### config.mk
export PLATFORM = asap7
export DESIGN_NAME = sd_sector_reader
export DESIGN_NICKNAME = d
export VERILOG_FILES = /design/src/rtl/sd_reader_pkg.sv /design/src/rtl/sd_avm_access.sv /design/src/rtl/sd_sector_reader.sv
export SDC_FILE = /design/constraint.sdc
export NUM_CORES = 1
export LEC_CHECK = 0
export BUFFER_PORTS_ARGS = -buffer_cell BUFx2_ASAP7_75t_R
export CAP_MARGIN = 40
export CORE_MARGIN = 2.5
export CORE_UTILIZATION = 34
export CORNER = BC
export DETAILED_ROUTE_END_ITERATION = 8
export GPL_TIMING_DRIVEN = 0
export MAX_ROUTING_LAYER = M5
export SLEW_MARGIN = 25
export SYNTH_ARGS = -nofsm -noshare
export SYNTH_HDL_FRONTEND = slang
export SYNTH_SLANG_ARGS = --single-unit
### constraint.sdc
# times in ps, capacitances in fF
create_clock -name i_clock -period 360 [get_ports i_clock]
set_input_delay 18 -clock i_clock [delete_from_list [all_inputs] [get_ports i_clock]]
set_output_delay 18 -clock i_clock [all_outputs]
set_load 5 [all_outputs]
### src/rtl/sd_reader_pkg.sv
// Shared constants for the SD sector reader: controller register map,
// ASR bit positions, error codes and the reader FSM state encoding.
package sd_reader_pkg;

    localparam logic [7:0]  BUF_BASE       = 8'd0;
    localparam logic [7:0]  REG_ARG        = 8'd139;
    localparam logic [7:0]  REG_CMD        = 8'd140;
    localparam logic [7:0]  REG_ASR        = 8'd141;
    localparam logic [31:0] CMD_READ_BLOCK = 32'd17;

    localparam int ASR_VALID   = 0;
    localparam int ASR_CONN    = 1;
    localparam int ASR_BUSY    = 2;
    localparam int ASR_TIMEOUT = 3;
    localparam int ASR_CRC     = 4;

    localparam logic [1:0] ERR_NONE    = 2'd0;
    localparam logic [1:0] ERR_NO_CARD = 2'd1;
    localparam logic [1:0] ERR_TIMEOUT = 2'd2;
    localparam logic [1:0] ERR_CRC     = 2'd3;

    typedef enum logic [3:0] {
        S_IDLE,
        S_CHK,
        S_WARG,
        S_WCMD,
        S_POLL,
        S_RES,
        S_RBUF,
        S_PUSH,
        S_DONE,
        S_ERR
    } state_e;

endpackage

### src/rtl/sd_avm_access.sv
// Single-access Avalon-MM master: holds address/data/strobe through
// waitrequest and always leaves one idle cycle after a completed access.
module sd_avm_access
    import sd_reader_pkg::*;
(
    input  logic        clk_i,
    input  logic        rst_i,
    input  logic        start_i,
    input  logic        write_i,
    input  logic [7:0]  addr_i,
    input  logic [31:0] wdata_i,
    output logic        done_o,
    output logic [31:0] rdata_o,
    output logic        avm_read_o,
    output logic        avm_write_o,
    output logic [7:0]  avm_address_o,
    output logic [31:0] avm_writedata_o,
    input  logic [31:0] avm_readdata_i,
    input  logic        avm_waitrequest_i
);

    logic        rd_q, rd_d;
    logic        wr_q, wr_d;
    logic [7:0]  addr_q, addr_d;
    logic [31:0] wdata_q, wdata_d;
    logic        active;

    assign active = rd_q | wr_q;

    // A new access is only accepted while no strobe is up, which
    // yields the idle cycle after every completion.
    always_comb begin
        rd_d    = rd_q;
        wr_d    = wr_q;
        addr_d  = addr_q;
        wdata_d = wdata_q;
        if (active && !avm_waitrequest_i) begin
            rd_d = 1'b0;
            wr_d = 1'b0;
        end else if (!active && start_i) begin
            rd_d    = !write_i;
            wr_d    = write_i;
            addr_d  = addr_i;
            wdata_d = wdata_i;
        end
    end

    always_ff @(posedge clk_i) begin
        if (rst_i) begin
            rd_q    <= 1'b0;
            wr_q    <= 1'b0;
            addr_q  <= 8'd0;
            wdata_q <= 32'd0;
        end else begin
            rd_q    <= rd_d;
            wr_q    <= wr_d;
            addr_q  <= addr_d;
            wdata_q <= wdata_d;
        end
    end

    assign done_o          = active && !avm_waitrequest_i;
    assign rdata_o         = avm_readdata_i;
    assign avm_read_o      = rd_q;
    assign avm_write_o     = wr_q;
    assign avm_address_o   = addr_q;
    assign avm_writedata_o = wdata_q;

endmodule

### src/rtl/sd_sector_reader.sv
// Issues CMD17 to the SD controller, polls for completion and streams
// the 128-word sector buffer out on a valid/ready interface.
module sd_sector_reader
    import sd_reader_pkg::*;
#(
    parameter bit          BYTE_ADDR  = 1'b1,
    parameter logic [23:0] POLL_LIMIT = 24'd12_000_000
) (
    input  logic        i_clock,
    input  logic        i_reset,
    input  logic        i_req_valid,
    input  logic [31:0] i_req_lba,
    output logic        o_req_ready,
    output logic        o_avm_chip_select,
    output logic [7:0]  o_avm_address,
    output logic        o_avm_read,
    output logic        o_avm_write,
    output logic [3:0]  o_avm_byteenable,
    output logic [31:0] o_avm_writedata,
    input  logic [31:0] i_avm_readdata,
    input  logic        i_avm_waitrequest,
    output logic [31:0] o_data,
    output logic        o_data_valid,
    output logic        o_data_last,
    input  logic        i_data_ready,
    output logic        o_busy,
    output logic        o_done,
    output logic        o_error,
    output logic [1:0]  o_error_code
);

    state_e      state_q, state_d;
    logic [31:0] lba_q, lba_d;
    logic [6:0]  idx_q, idx_d;
    logic [23:0] poll_q, poll_d;
    logic [4:0]  asr_q, asr_d;
    logic [31:0] data_q, data_d;
    logic [1:0]  code_q, code_d;

    logic        acc_start, acc_write, acc_done;
    logic [7:0]  acc_addr;
    logic [31:0] acc_wdata, acc_rdata;
    logic        avm_rd, avm_wr;
    logic [31:0] arg;
    logic [23:0] poll_inc;

    assign arg      = BYTE_ADDR ? {lba_q[22:0], 9'd0} : lba_q;
    assign poll_inc = (poll_q == '1) ? poll_q : poll_q + 24'd1;

    always_comb begin
        state_d   = state_q;
        lba_d     = lba_q;
        idx_d     = idx_q;
        poll_d    = poll_q;
        asr_d     = asr_q;
        data_d    = data_q;
        code_d    = code_q;
        acc_start = 1'b0;
        acc_write = 1'b0;
        acc_addr  = REG_ASR;
        acc_wdata = 32'd0;
        unique case (state_q)
            S_IDLE: begin
                if (i_req_valid) begin
                    lba_d   = i_req_lba;
                    code_d  = ERR_NONE;
                    poll_d  = 24'd0;
                    state_d = S_CHK;
                end
            end
            S_CHK: begin
                acc_start = 1'b1;
                if (acc_done) begin
                    if (acc_rdata[ASR_CONN] && acc_rdata[ASR_VALID]) begin
                        state_d = S_WARG;
                    end else begin
                        code_d  = ERR_NO_CARD;
                        state_d = S_ERR;
                    end
                end
            end
            S_WARG: begin
                acc_start = 1'b1;
                acc_write = 1'b1;
                acc_addr  = REG_ARG;
                acc_wdata = arg;
                if (acc_done) state_d = S_WCMD;
            end
            S_WCMD: begin
                acc_start = 1'b1;
                acc_write = 1'b1;
                acc_addr  = REG_CMD;
                acc_wdata = CMD_READ_BLOCK;
                if (acc_done) state_d = S_POLL;
            end
            S_POLL: begin
                acc_start = 1'b1;
                if (acc_done) begin
                    poll_d = poll_inc;
                    if (!acc_rdata[ASR_BUSY]) begin
                        asr_d   = acc_rdata[4:0];
                        state_d = S_RES;
                    end else if (poll_inc >= POLL_LIMIT) begin
                        code_d  = ERR_TIMEOUT;
                        state_d = S_ERR;
                    end
                end
            end
            S_RES: begin
                if (asr_q[ASR_TIMEOUT]) begin
                    code_d  = ERR_TIMEOUT;
                    state_d = S_ERR;
                end else if (asr_q[ASR_CRC]) begin
                    code_d  = ERR_CRC;
                    state_d = S_ERR;
                end else begin
                    idx_d   = 7'd0;
                    state_d = S_RBUF;
                end
            end
            S_RBUF: begin
                acc_start = 1'b1;
                acc_addr  = BUF_BASE | {1'b0, idx_q};
                if (acc_done) begin
                    data_d  = acc_rdata;
                    state_d = S_PUSH;
                end
            end
            S_PUSH: begin
                if (i_data_ready) begin
                    if (idx_q == 7'd127) begin
                        state_d = S_DONE;
                    end else begin
                        idx_d   = idx_q + 7'd1;
                        state_d = S_RBUF;
                    end
                end
            end
            S_DONE:  state_d = S_IDLE;
            S_ERR:   state_d = S_IDLE;
            default: state_d = S_IDLE;
        endcase
    end

    always_ff @(posedge i_clock) begin
        if (i_reset) begin
            state_q <= S_IDLE;
            lba_q   <= 32'd0;
            idx_q   <= 7'd0;
            poll_q  <= 24'd0;
            asr_q   <= 5'd0;
            data_q  <= 32'd0;
            code_q  <= ERR_NONE;
        end else begin
            state_q <= state_d;
            lba_q   <= lba_d;
            idx_q   <= idx_d;
            poll_q  <= poll_d;
            asr_q   <= asr_d;
            data_q  <= data_d;
            code_q  <= code_d;
        end
    end

    sd_avm_access u_acc (
        .clk_i             (i_clock),
        .rst_i             (i_reset),
        .start_i           (acc_start),
        .write_i           (acc_write),
        .addr_i            (acc_addr),
        .wdata_i           (acc_wdata),
        .done_o            (acc_done),
        .rdata_o           (acc_rdata),
        .avm_read_o        (avm_rd),
        .avm_write_o       (avm_wr),
        .avm_address_o     (o_avm_address),
        .avm_writedata_o   (o_avm_writedata),
        .avm_readdata_i    (i_avm_readdata),
        .avm_waitrequest_i (i_avm_waitrequest)
    );

    assign o_avm_read        = avm_rd;
    assign o_avm_write       = avm_wr;
    assign o_avm_chip_select = avm_rd | avm_wr;
    assign o_avm_byteenable  = (avm_rd | avm_wr) ? 4'hF : 4'h0;
    assign o_req_ready       = (state_q == S_IDLE);
    assign o_busy            = (state_q != S_IDLE);
    assign o_data            = data_q;
    assign o_data_valid      = (state_q == S_PUSH);
    assign o_data_last       = (state_q == S_PUSH) && (idx_q == 7'd127);
    assign o_done            = (state_q == S_DONE);
    assign o_error           = (state_q == S_ERR);
    assign o_error_code      = code_q;

endmodule

[Word-level counts from Yosys, hierarchy flattened]
Cells that the tools add are included.
Cells by class
  eq/ne operators: 26
  reduce and logical (&&, ||, !) cells: 23
  magnitude comparators: 1
  bitwise gates (word level): 3
  mux-type cells: 37
  add/sub/neg operators: 2
Operators by type and width (number)
  2-to-1 mux 24 bit: 3
  case mux 32 bit (2 select lines): 1
  2-to-1 mux 4 bit: 14
  case mux 24 bit (2 select lines): 1
  case mux 4 bit (8 select lines): 1
  2-to-1 mux 7 bit: 4
  adder 24 x 1 -> 24 bit (second input constant): 1
  == test 24 bit (second input constant): 1
  >= comparator 24 bit (second input constant): 1
  inequality test 2 bit (second input constant): 12
  case mux 8 bit (3 select lines): 1
  == test 4 x 3 -> 1 bit (second input constant): 4
  2-to-1 mux 2 bit: 8
  AND reduction 8 bit: 2
  case mux 7 bit (2 select lines): 1
  == test 4 x 2 -> 1 bit (second input constant): 2
  == test 4 bit (second input constant): 2
  case mux 2 bit (4 select lines): 1
  nonzero test 4 bit: 2
  adder 7 x 1 -> 7 bit (second input constant): 1
  == test 7 bit (second input constant): 1
  inequality test 3 bit (second input constant): 2
  AND reduction 2 bit: 3
  AND reduction 3 bit: 2
  12 further kinds: 21
Word-level totals
  logic and storage cells: 103
  bits in registers: 138
  output and inout bits: 87

[Longest topological paths before layout]
Gate-level depths: netlist of run 1.
  depth after elaboration: 7
  mapped depth: 11
  depth with buffers taken out: 8

[Modules after synthesis]
From an unflattened synthesis of run 1, not the netlist that was laid out.
Unflattened totals
  cell total of the unflattened synthesis: 828
  area, all modules: 102.031 sq um
Modules (own cells, without submodules)
  sd_sector_reader: cells an instance 608, seq. area each 27.410 sq um, times used 1, area an instance 74.795 sq um
  sd_avm_access: cells an instance 220, seq. area each 12.247 sq um, times used 1, area an instance 27.235 sq um

[Worst setup path before layout of run 1]
OpenSTA, ideal clock, no wires.
  kind: register to register
  from: register poll_q[10]
  to: register state_q[3]
  library setup time: 15.4 ps
  cell stages (with the launch flop): 9
  data arrival time: 269.4 ps
  buffers on the path: 0
  setup slack: 75.3 ps
  period minus slack after synthesis: 284.7 ps
  cell sequence: DFFHQNx1 -> OR4x1 -> OR5x1 -> OR4x1 -> XNOR2x1 -> OR5x1 -> OA21x2 -> NAND2x2 -> AND4x2
Between the ends
  word-level cells in the longest chain between the ends: 5
  elaborated cells on any way between the ends: 6
RTL lines
  from (decl): RTL line sd_sector_reader.sv:35  | logic [23:0] poll_q, poll_d;
  from (signal assigned): RTL line sd_sector_reader.sv:158  | poll_q <= poll_d;
  adder 24 x 1 -> 24 bit or == test 24 bit (tied branches): RTL line sd_sector_reader.sv:48  | assign poll_inc = (poll_q == '1) ? poll_q : poll_q + 24'd1;
  2-to-1 mux 24 bit *: RTL line sd_sector_reader.sv:48
  >= comparator 24 bit *: RTL line sd_sector_reader.sv:103  | end else if (poll_inc >= POLL_LIMIT) begin
  inequality test 3 bit (no line) *
  AND reduction 8 bit (no line) *
  to (signal assigned): RTL line sd_sector_reader.sv:155  | state_q <= state_d;
  to (decl): RTL line sd_sector_reader.sv:32  | state_e state_q, state_d;
Mark *: on every way between the ends. The rest lies on a longest branch, timed or not.
A chain may end at the register's enable or synchronous reset.

[Final worst setup path of run 1]
Same ends and word-level chain as after synthesis.

==> results of run 1 <==
synthesized netlist by cell type (2+ instances only):
| master | number | area [µm²] |
|---|---|---|
| DFFHQNx1 | 128 | 37.32 |
| INVx1 | 103 | 4.505 |
| NAND2x1 | 83 | 7.261 |
| OA211x2 | 72 | 8.398 |
| BUFx2 | 61 | 4.447 |
| AND2x2 | 37 | 3.237 |
| OR3x1 | 27 | 2.362 |
| OAI22x1 | 26 | 3.791 |
| AO21x1 | 25 | 2.187 |
| NOR2x1 | 21 | 1.837 |
| OA21x2 | 21 | 2.143 |
| OR4x1 | 19 | 1.939 |
| OR2x2 | 15 | 1.312 |
| AND3x1 | 12 | 1.050 |
| AOI21x1 | 10 | 1.166 |
| OAI21x1 | 9 | 1.050 |
| AND4x1 | 6 | 0.6124 |
| AO221x1 | 6 | 0.8748 |
| AO32x1 | 5 | 0.5832 |
| AOI22x1 | 4 | 0.5832 |
| NOR3x1 | 4 | 0.6415 |
| OR5x1 | 4 | 0.4666 |
| AND4x2 | 3 | 0.3499 |
| AO22x1 | 3 | 0.3937 |
| OA31x2 | 3 | 0.6561 |
| XNOR2x2 | 3 | 0.4811 |
| AND5x1 | 2 | 0.2333 |
| AOI211x1 | 2 | 0.3499 |
| AOI221x1 | 2 | 0.4082 |
| BUFx6f | 2 | 0.2916 |
area by class of cell:
class                   count  area, µm²
plain buffers              65      4.943
clock buffers              18      3.805
clock inverters            14      2.901
fillers                  1343      140.7
inverters                 103      4.505
multi-input cells         432      45.55
flip-flops and latches    128      37.32
well taps                 120      3.499
tie cells                   7     0.3062
repair buffers            308      22.45
cells by family after synthesis:
family,after synthesis,share of synthesized area
compound gates,190,0.2480
flops,128,0.4041
buf+inv,168,0.1023
xor+xnor,5,0.008840
other cells,1,0.0004736
simple gates,237,0.2363
what timing repair did:
item	in CTS	in global routing
resized for setup	0	0
endpoints found under the hold margin	68	1
hold buffers	169	1
how the worst max path moves through the flow:
stage                                        from                       to  depth (start not counted)  slack, ps
after floorplan           poll_q[10]$_SDFFE_PP0P_  state_q[3]$_SDFFE_PP0P_                          8         75
after detailed placement  poll_q[10]$_SDFFE_PP0P_  state_q[3]$_SDFFE_PP0P_                          8         58
after global routing      poll_q[10]$_SDFFE_PP0P_  state_q[3]$_SDFFE_PP0P_                          8         50
after CTS                 poll_q[10]$_SDFFE_PP0P_  state_q[3]$_SDFFE_PP0P_                          8         60
after global placement    poll_q[10]$_SDFFE_PP0P_  state_q[3]$_SDFFE_PP0P_                          8         57
final                     poll_q[10]$_SDFFE_PP0P_  state_q[3]$_SDFFE_PP0P_                          8         58
per-stage QoR:
step,power (mW),cells,setup slack (ps)
6_report,2.168,1195,57.84
5_1_grt,2.234,1195,50.09
4_1_cts,2.175,1194,59.64
3_5_place_dp,1.490,993,57.68
3_3_place_gp,1.490,993,56.97
2_1_floorplan,1.349,735,75.28
power by group:
part | internal [mW] | switching, mW | total (mW)
Clock | 0.336 | 0.291 | 0.627
Combinational | 0.356 | 0.457 | 0.813
Sequential | 0.666 | 0.0613 | 0.728
Total | 1.36 | 0.810 | 2.17
sequential cells by signal, indices dropped and copies added (netlist names), 2 cells and up:
signal,cells
o_data,32
poll_q,24
u_acc.avm_writedata_o,24
lba_q,23
u_acc.avm_address_o,8
idx_q,7
state_q,4
asr_q,2
o_error_code,2
per-layer routing:
layer	part of all wire	wire length, µm	vias to the layer above	GRT usage
M1	-	-	3135	-
M2	0.39	1008	4146	0.1503
M3	0.46	1180	425	0.1267
M4	0.098	253	102	0.02192
M5	0.050	129	0	0.02522
M6	0	0	0	-
M7	0	0	-	-
worst max-delay path, cell delays in order (launching register included):
cell      delay (ps)
DFFHQNx1          51
OR4x1             41
OR5x1             50
OR4x1             34
XNOR2x1           22
OR5x1             31
OA21x2            24
NAND2x2           12
AND4x2            26
==> impl_metrics.env, run 1 <==
export IMPL_hp_class="primary input to flip-flop"
export IMPL_worstReg2RegEnd="state_q[3]$_SDFFE_PP0P_"
export IMPL_row_count=60
export IMPL_finalSetupViolations=0
export IMPL_syn_mean_instance_area_um2=0.1267
export IMPL_fin_worst_hold_slack_ps=3.725
export IMPL_dpl_hpwl_um=1862
export IMPL_most_common_layout_cells="369 x BUFx2, 128 x DFFHQNx1, 103 x INVx1"
export IMPL_finalInstanceArea_um2=125.3
export IMPL_clock_latency_on_the_worst_skew_pair_ps=63
export IMPL_dpl_instance_area_um2=106.2
export IMPL_irDropWorstVdd_mv=5.842
export IMPL_vertical_die_dimension_um=21.48
export IMPL_finalCritPeriodShare=0.8393
export IMPL_cts_sinks=128
export IMPL_final_worst_path_period_need_ps=302.2
export IMPL_syn2layout_area_growth_pct=35.64
export IMPL_core_area_um2=265.9
export IMPL_drtIter0Drc=159
export IMPL_count_of_nets_after_finishing=1131
export IMPL_final_hold_violation_count=0
export IMPL_grt_util_all_layers=0.08630
export IMPL_worstPathRequired_ps=413
export IMPL_drc=0
export IMPL_ctsLongestPathBuffers=2
export IMPL_setup_worst_path_end_class="flip-flop"
export IMPL_min_delay_path_depth=4
export IMPL_globalRouteOverflowTotal=0
export IMPL_timing_hold_worst_endpoint="poll_q[23]$_SDFFE_PP0P_"
export IMPL_gp_routability_congestion=0.6121
export IMPL_final_antenna_net_count=0
export IMPL_clk_root_buffer_cell="BUFx4"
export IMPL_viasPerCell=6.534
export IMPL_transition_time_at_the_pin_with_the_least_slew_margin_ps=59.31
export IMPL_synthFlopType="DFFHQNx1"
export IMPL_max_cap_viol_count=0
export IMPL_global_route_wire_length_before_repair_um=3892
export IMPL_tritoncts="built"
export IMPL_post_synth_num_cell_types=41
export IMPL_routedWlPerCell_um=2.151
export IMPL_count_of_buffers_inserted_at_the_top_level_ports=138
export IMPL_synth_async_reset_ratio=0
export IMPL_share_of_the_core_filled_with_cells_in_the_final_layout=0.4711
export IMPL_clock_tree_htree_level_count=4
export IMPL_power_leakage_nw=79.18
export IMPL_path_class="flip-flop to flip-flop"
export IMPL_die_area_um2=461.5
export IMPL_fmax_mhz=3309
export IMPL_initial_core_util=0.3473
export IMPL_first_global_vias=7162
export IMPL_mostFrequentLayoutCell="BUFx2"
export IMPL_timing_reg2reg_worst_path_depth=8
export IMPL_worst_setup_path_start_kind="flip-flop"
export IMPL_slew_viol_final=0
export IMPL_total_cts_buffers=17
export IMPL_r2r_start="poll_q[10]$_SDFFE_PP0P_"
export IMPL_antennaDiodeCount=0
export IMPL_post_route_cells_drive_above_1_share=0.5256
export IMPL_io_pins=156
export IMPL_cp_data_arrival_time_ps=355
export IMPL_proportion_of_synthesized_chip_area_in_sequential_cells=0.4041
export IMPL_grt_max_degree=17
export IMPL_drt_wl_total_um=2571
export IMPL_clock_skew_ps=4.636
export IMPL_slew_headroom=0.8147
export IMPL_die_width_um=21.48
export IMPL_hold_start="i_reset"
export IMPL_postCtsSetupRepairBufs=0
export IMPL_detailroute_via_count=7808
export IMPL_clock_transition_at_path_regs_ps=13
export IMPL_firstDrtPassIters=4
export IMPL_worst_r2r_setup_slack_ps=58
export IMPL_synthesis_yosys_warnings=1
export IMPL_cp_max_fo=5
export IMPL_synthesis_area_um2=92.36
export IMPL_run_status="complete, no violations"
export IMPL_synth_cells=729
export IMPL_ys_ff_latch=128
export IMPL_rsz_0062_raised_after_global_routing="no"
export IMPL_power_density_of_the_placed_cells_nw_per_um2=17310
export IMPL_timing_setup_tns_ps=0
No activity file was read; power rests on OpenSTA's default activity.
==> inputs of run 2 (changes only) <==
==> constraint.sdc (replaced) <==
# times in ps, capacitances in fF
create_clock -name i_clock -period 310 [get_ports i_clock]
set_input_delay 15.5 -clock i_clock [delete_from_list [all_inputs] [get_ports i_clock]]
set_output_delay 15.5 -clock i_clock [all_outputs]
set_load 5 [all_outputs]
==> impl_metrics.env, run 2 (synthesis results as in run 1) <==
export IMPL_core_area_um2=265.9
export IMPL_path_class="flip-flop to flip-flop"
export IMPL_die_area_um2=461.5
export IMPL_antennaDiodeCount=0
export IMPL_rsz_0062_raised_after_global_routing="no"
export IMPL_total_cts_buffers=17
export IMPL_mostFrequentLayoutCell="BUFx2"
export IMPL_ctsLongestPathBuffers=2
export IMPL_power_density_of_the_placed_cells_nw_per_um2=20060
export IMPL_transition_time_at_the_pin_with_the_least_slew_margin_ps=58.39
export IMPL_viasPerCell=6.471
export IMPL_multi_input_logic_area_um2=45.55
export IMPL_drtIter0Drc=143
export IMPL_worst_setup_path_start_kind="flip-flop"
export IMPL_firstDrtPassIters=6
export IMPL_die_width_um=21.48
export IMPL_cp_startpoint="poll_q[10]$_SDFFE_PP0P_"
export IMPL_final_hold_violation_count=0
export IMPL_layout_filler_cells=1344
export IMPL_grt_util_all_layers=0.08678
export IMPL_initial_core_util=0.3473
export IMPL_cts_sinks=128
export IMPL_clk_root_buffer_cell="BUFx4"
export IMPL_io_pins=156
export IMPL_irDropWorstVdd_mv=6.786
export IMPL_vertical_die_dimension_um=21.48
export IMPL_run_status="complete, no violations"
export IMPL_dpl_hpwl_um=1862
export IMPL_global_route_wire_length_before_repair_um=3916
export IMPL_setup_worst_path_end_class="flip-flop"
export IMPL_drt_wl_total_um=2578
export IMPL_cp_data_arrival_time_ps=355
export IMPL_syn2layout_area_growth_pct=36.20
export IMPL_slew_viol_final=0
export IMPL_tritoncts="built"
export IMPL_fin_ws_ps=8.250
export IMPL_count_of_buffers_inserted_at_the_top_level_ports=138
export IMPL_worstPathRequired_ps=363
export IMPL_r2r_start="poll_q[10]$_SDFFE_PP0P_"
export IMPL_drc=0
export IMPL_final_antenna_net_count=0
export IMPL_gp_routability_congestion=0.6121
export IMPL_slew_headroom=0.8175
export IMPL_final_worst_path_period_need_ps=301.7
export IMPL_finalSetupViolations=0
export IMPL_finalCritPeriodShare=0.9734
export IMPL_clock_transition_at_path_regs_ps=13
export IMPL_routedWlPerCell_um=2.145
export IMPL_clock_latency_on_the_worst_skew_pair_ps=63
export IMPL_hold_start="i_avm_readdata[2]"
export IMPL_minimum_setup_slack_after_placement_ps=7.679
export IMPL_max_cap_viol_count=0
export IMPL_detailroute_via_count=7778
export IMPL_share_of_the_core_filled_with_cells_in_the_final_layout=0.4730
export IMPL_timing_setup_tns_ps=0
export IMPL_count_of_nets_after_finishing=1138
export IMPL_fmax_mhz=3314
export IMPL_clock_skew_ps=4.518
export IMPL_cp_max_fo=5
export IMPL_largest_register_ffs=32
export IMPL_clock_tree_htree_level_count=4
export IMPL_globalRouteOverflowTotal=0
export IMPL_ctsResizeCount=0
export IMPL_first_global_vias=7216
export IMPL_row_count=60
export IMPL_power_leakage_nw=79.59
export IMPL_grt_max_degree=17
export IMPL_most_common_layout_cells="376 x BUFx2, 128 x DFFHQNx1, 103 x INVx1"
export IMPL_post_route_cells_drive_above_1_share=0.5287
export IMPL_hp_class="primary input to flip-flop"
export IMPL_register_area_um2=37.32
-- run 2: changes by cell type in the layout (fill, tap and decap cells not counted) --
cell	change
BUFx2	+7
-- run 2: path summary, 6_finish.rpt --
path	endpoint	slack [ps]	depth (start not counted)
worst max-delay path	state_q[3]$_SDFFE_PP0P_	8	8
worst min-delay path	o_data[2]$_SDFFE_PP0P_	5	4
worst max register to register	state_q[3]$_SDFFE_PP0P_	8	8
worst min register to register	u_acc.avm_writedata_o[17]$_SDFFE_PP0P_	45	2
-- run 2: critical path: stages, from the launching register on --
cell and delay [ps]:
DFFHQNx1 51, OR4x1 41, OR5x1 50, OR4x1 34, XNOR2x1 22, OR5x1 31, OA21x2 24, NAND2x2 12
AND4x2 26
-- run 2: layout make-up --
class / count / area share
Multi-Input combinational cell: 432 / 0.3621
Clock inverter: 14 / 0.02306
Tie cell: 7 / 0.002434
Clock buffer: 18 / 0.03025
Buffer: 65 / 0.03929
Sequential cell: 128 / 0.2967
Tap cell: 120 / 0.02782
Inverter: 103 / 0.03581
Timing Repair Buffer: 315 / 0.1825
-- run 2: layer usage --
metal	routed length, µm	global-route usage	vias up	share of wire
M1	-	-	3149	-
M2	1008	0.1504	4127	0.39
M3	1185	0.1281	400	0.46
M4	253	0.02183	102	0.098
M5	131	0.02547	0	0.051
M6	0	-	0	0
M7	0	-	-	0
-- run 2: per-stage QoR --
step                      instance area (µm²)  total power [mW]  hold WS (ps)  instances
after floorplan                         92.63             1.567         26.58        735
after global placement                  106.2             1.731         38.11        993
after detailed placement                106.2             1.731         38.13        993
after CTS                               125.8             2.531         1.846       1202
after global routing                    125.8             2.601         2.626       1202
final                                   125.8             2.524         4.776       1202
-- run 2: where the power goes --
group	switching [mW]	leakage [nW]	internal (mW)	total [mW]
Clock	0.339	5.06	0.390	0.729
Combinational	0.532	53.5	0.418	0.950
Sequential	0.0712	21.0	0.774	0.845
-- run 2: what timing repair did --
item                      4_1_cts  5_1_grt
hold endpoints to repair       71        0
hold buffers                  177        0
setup buffers                   0        0
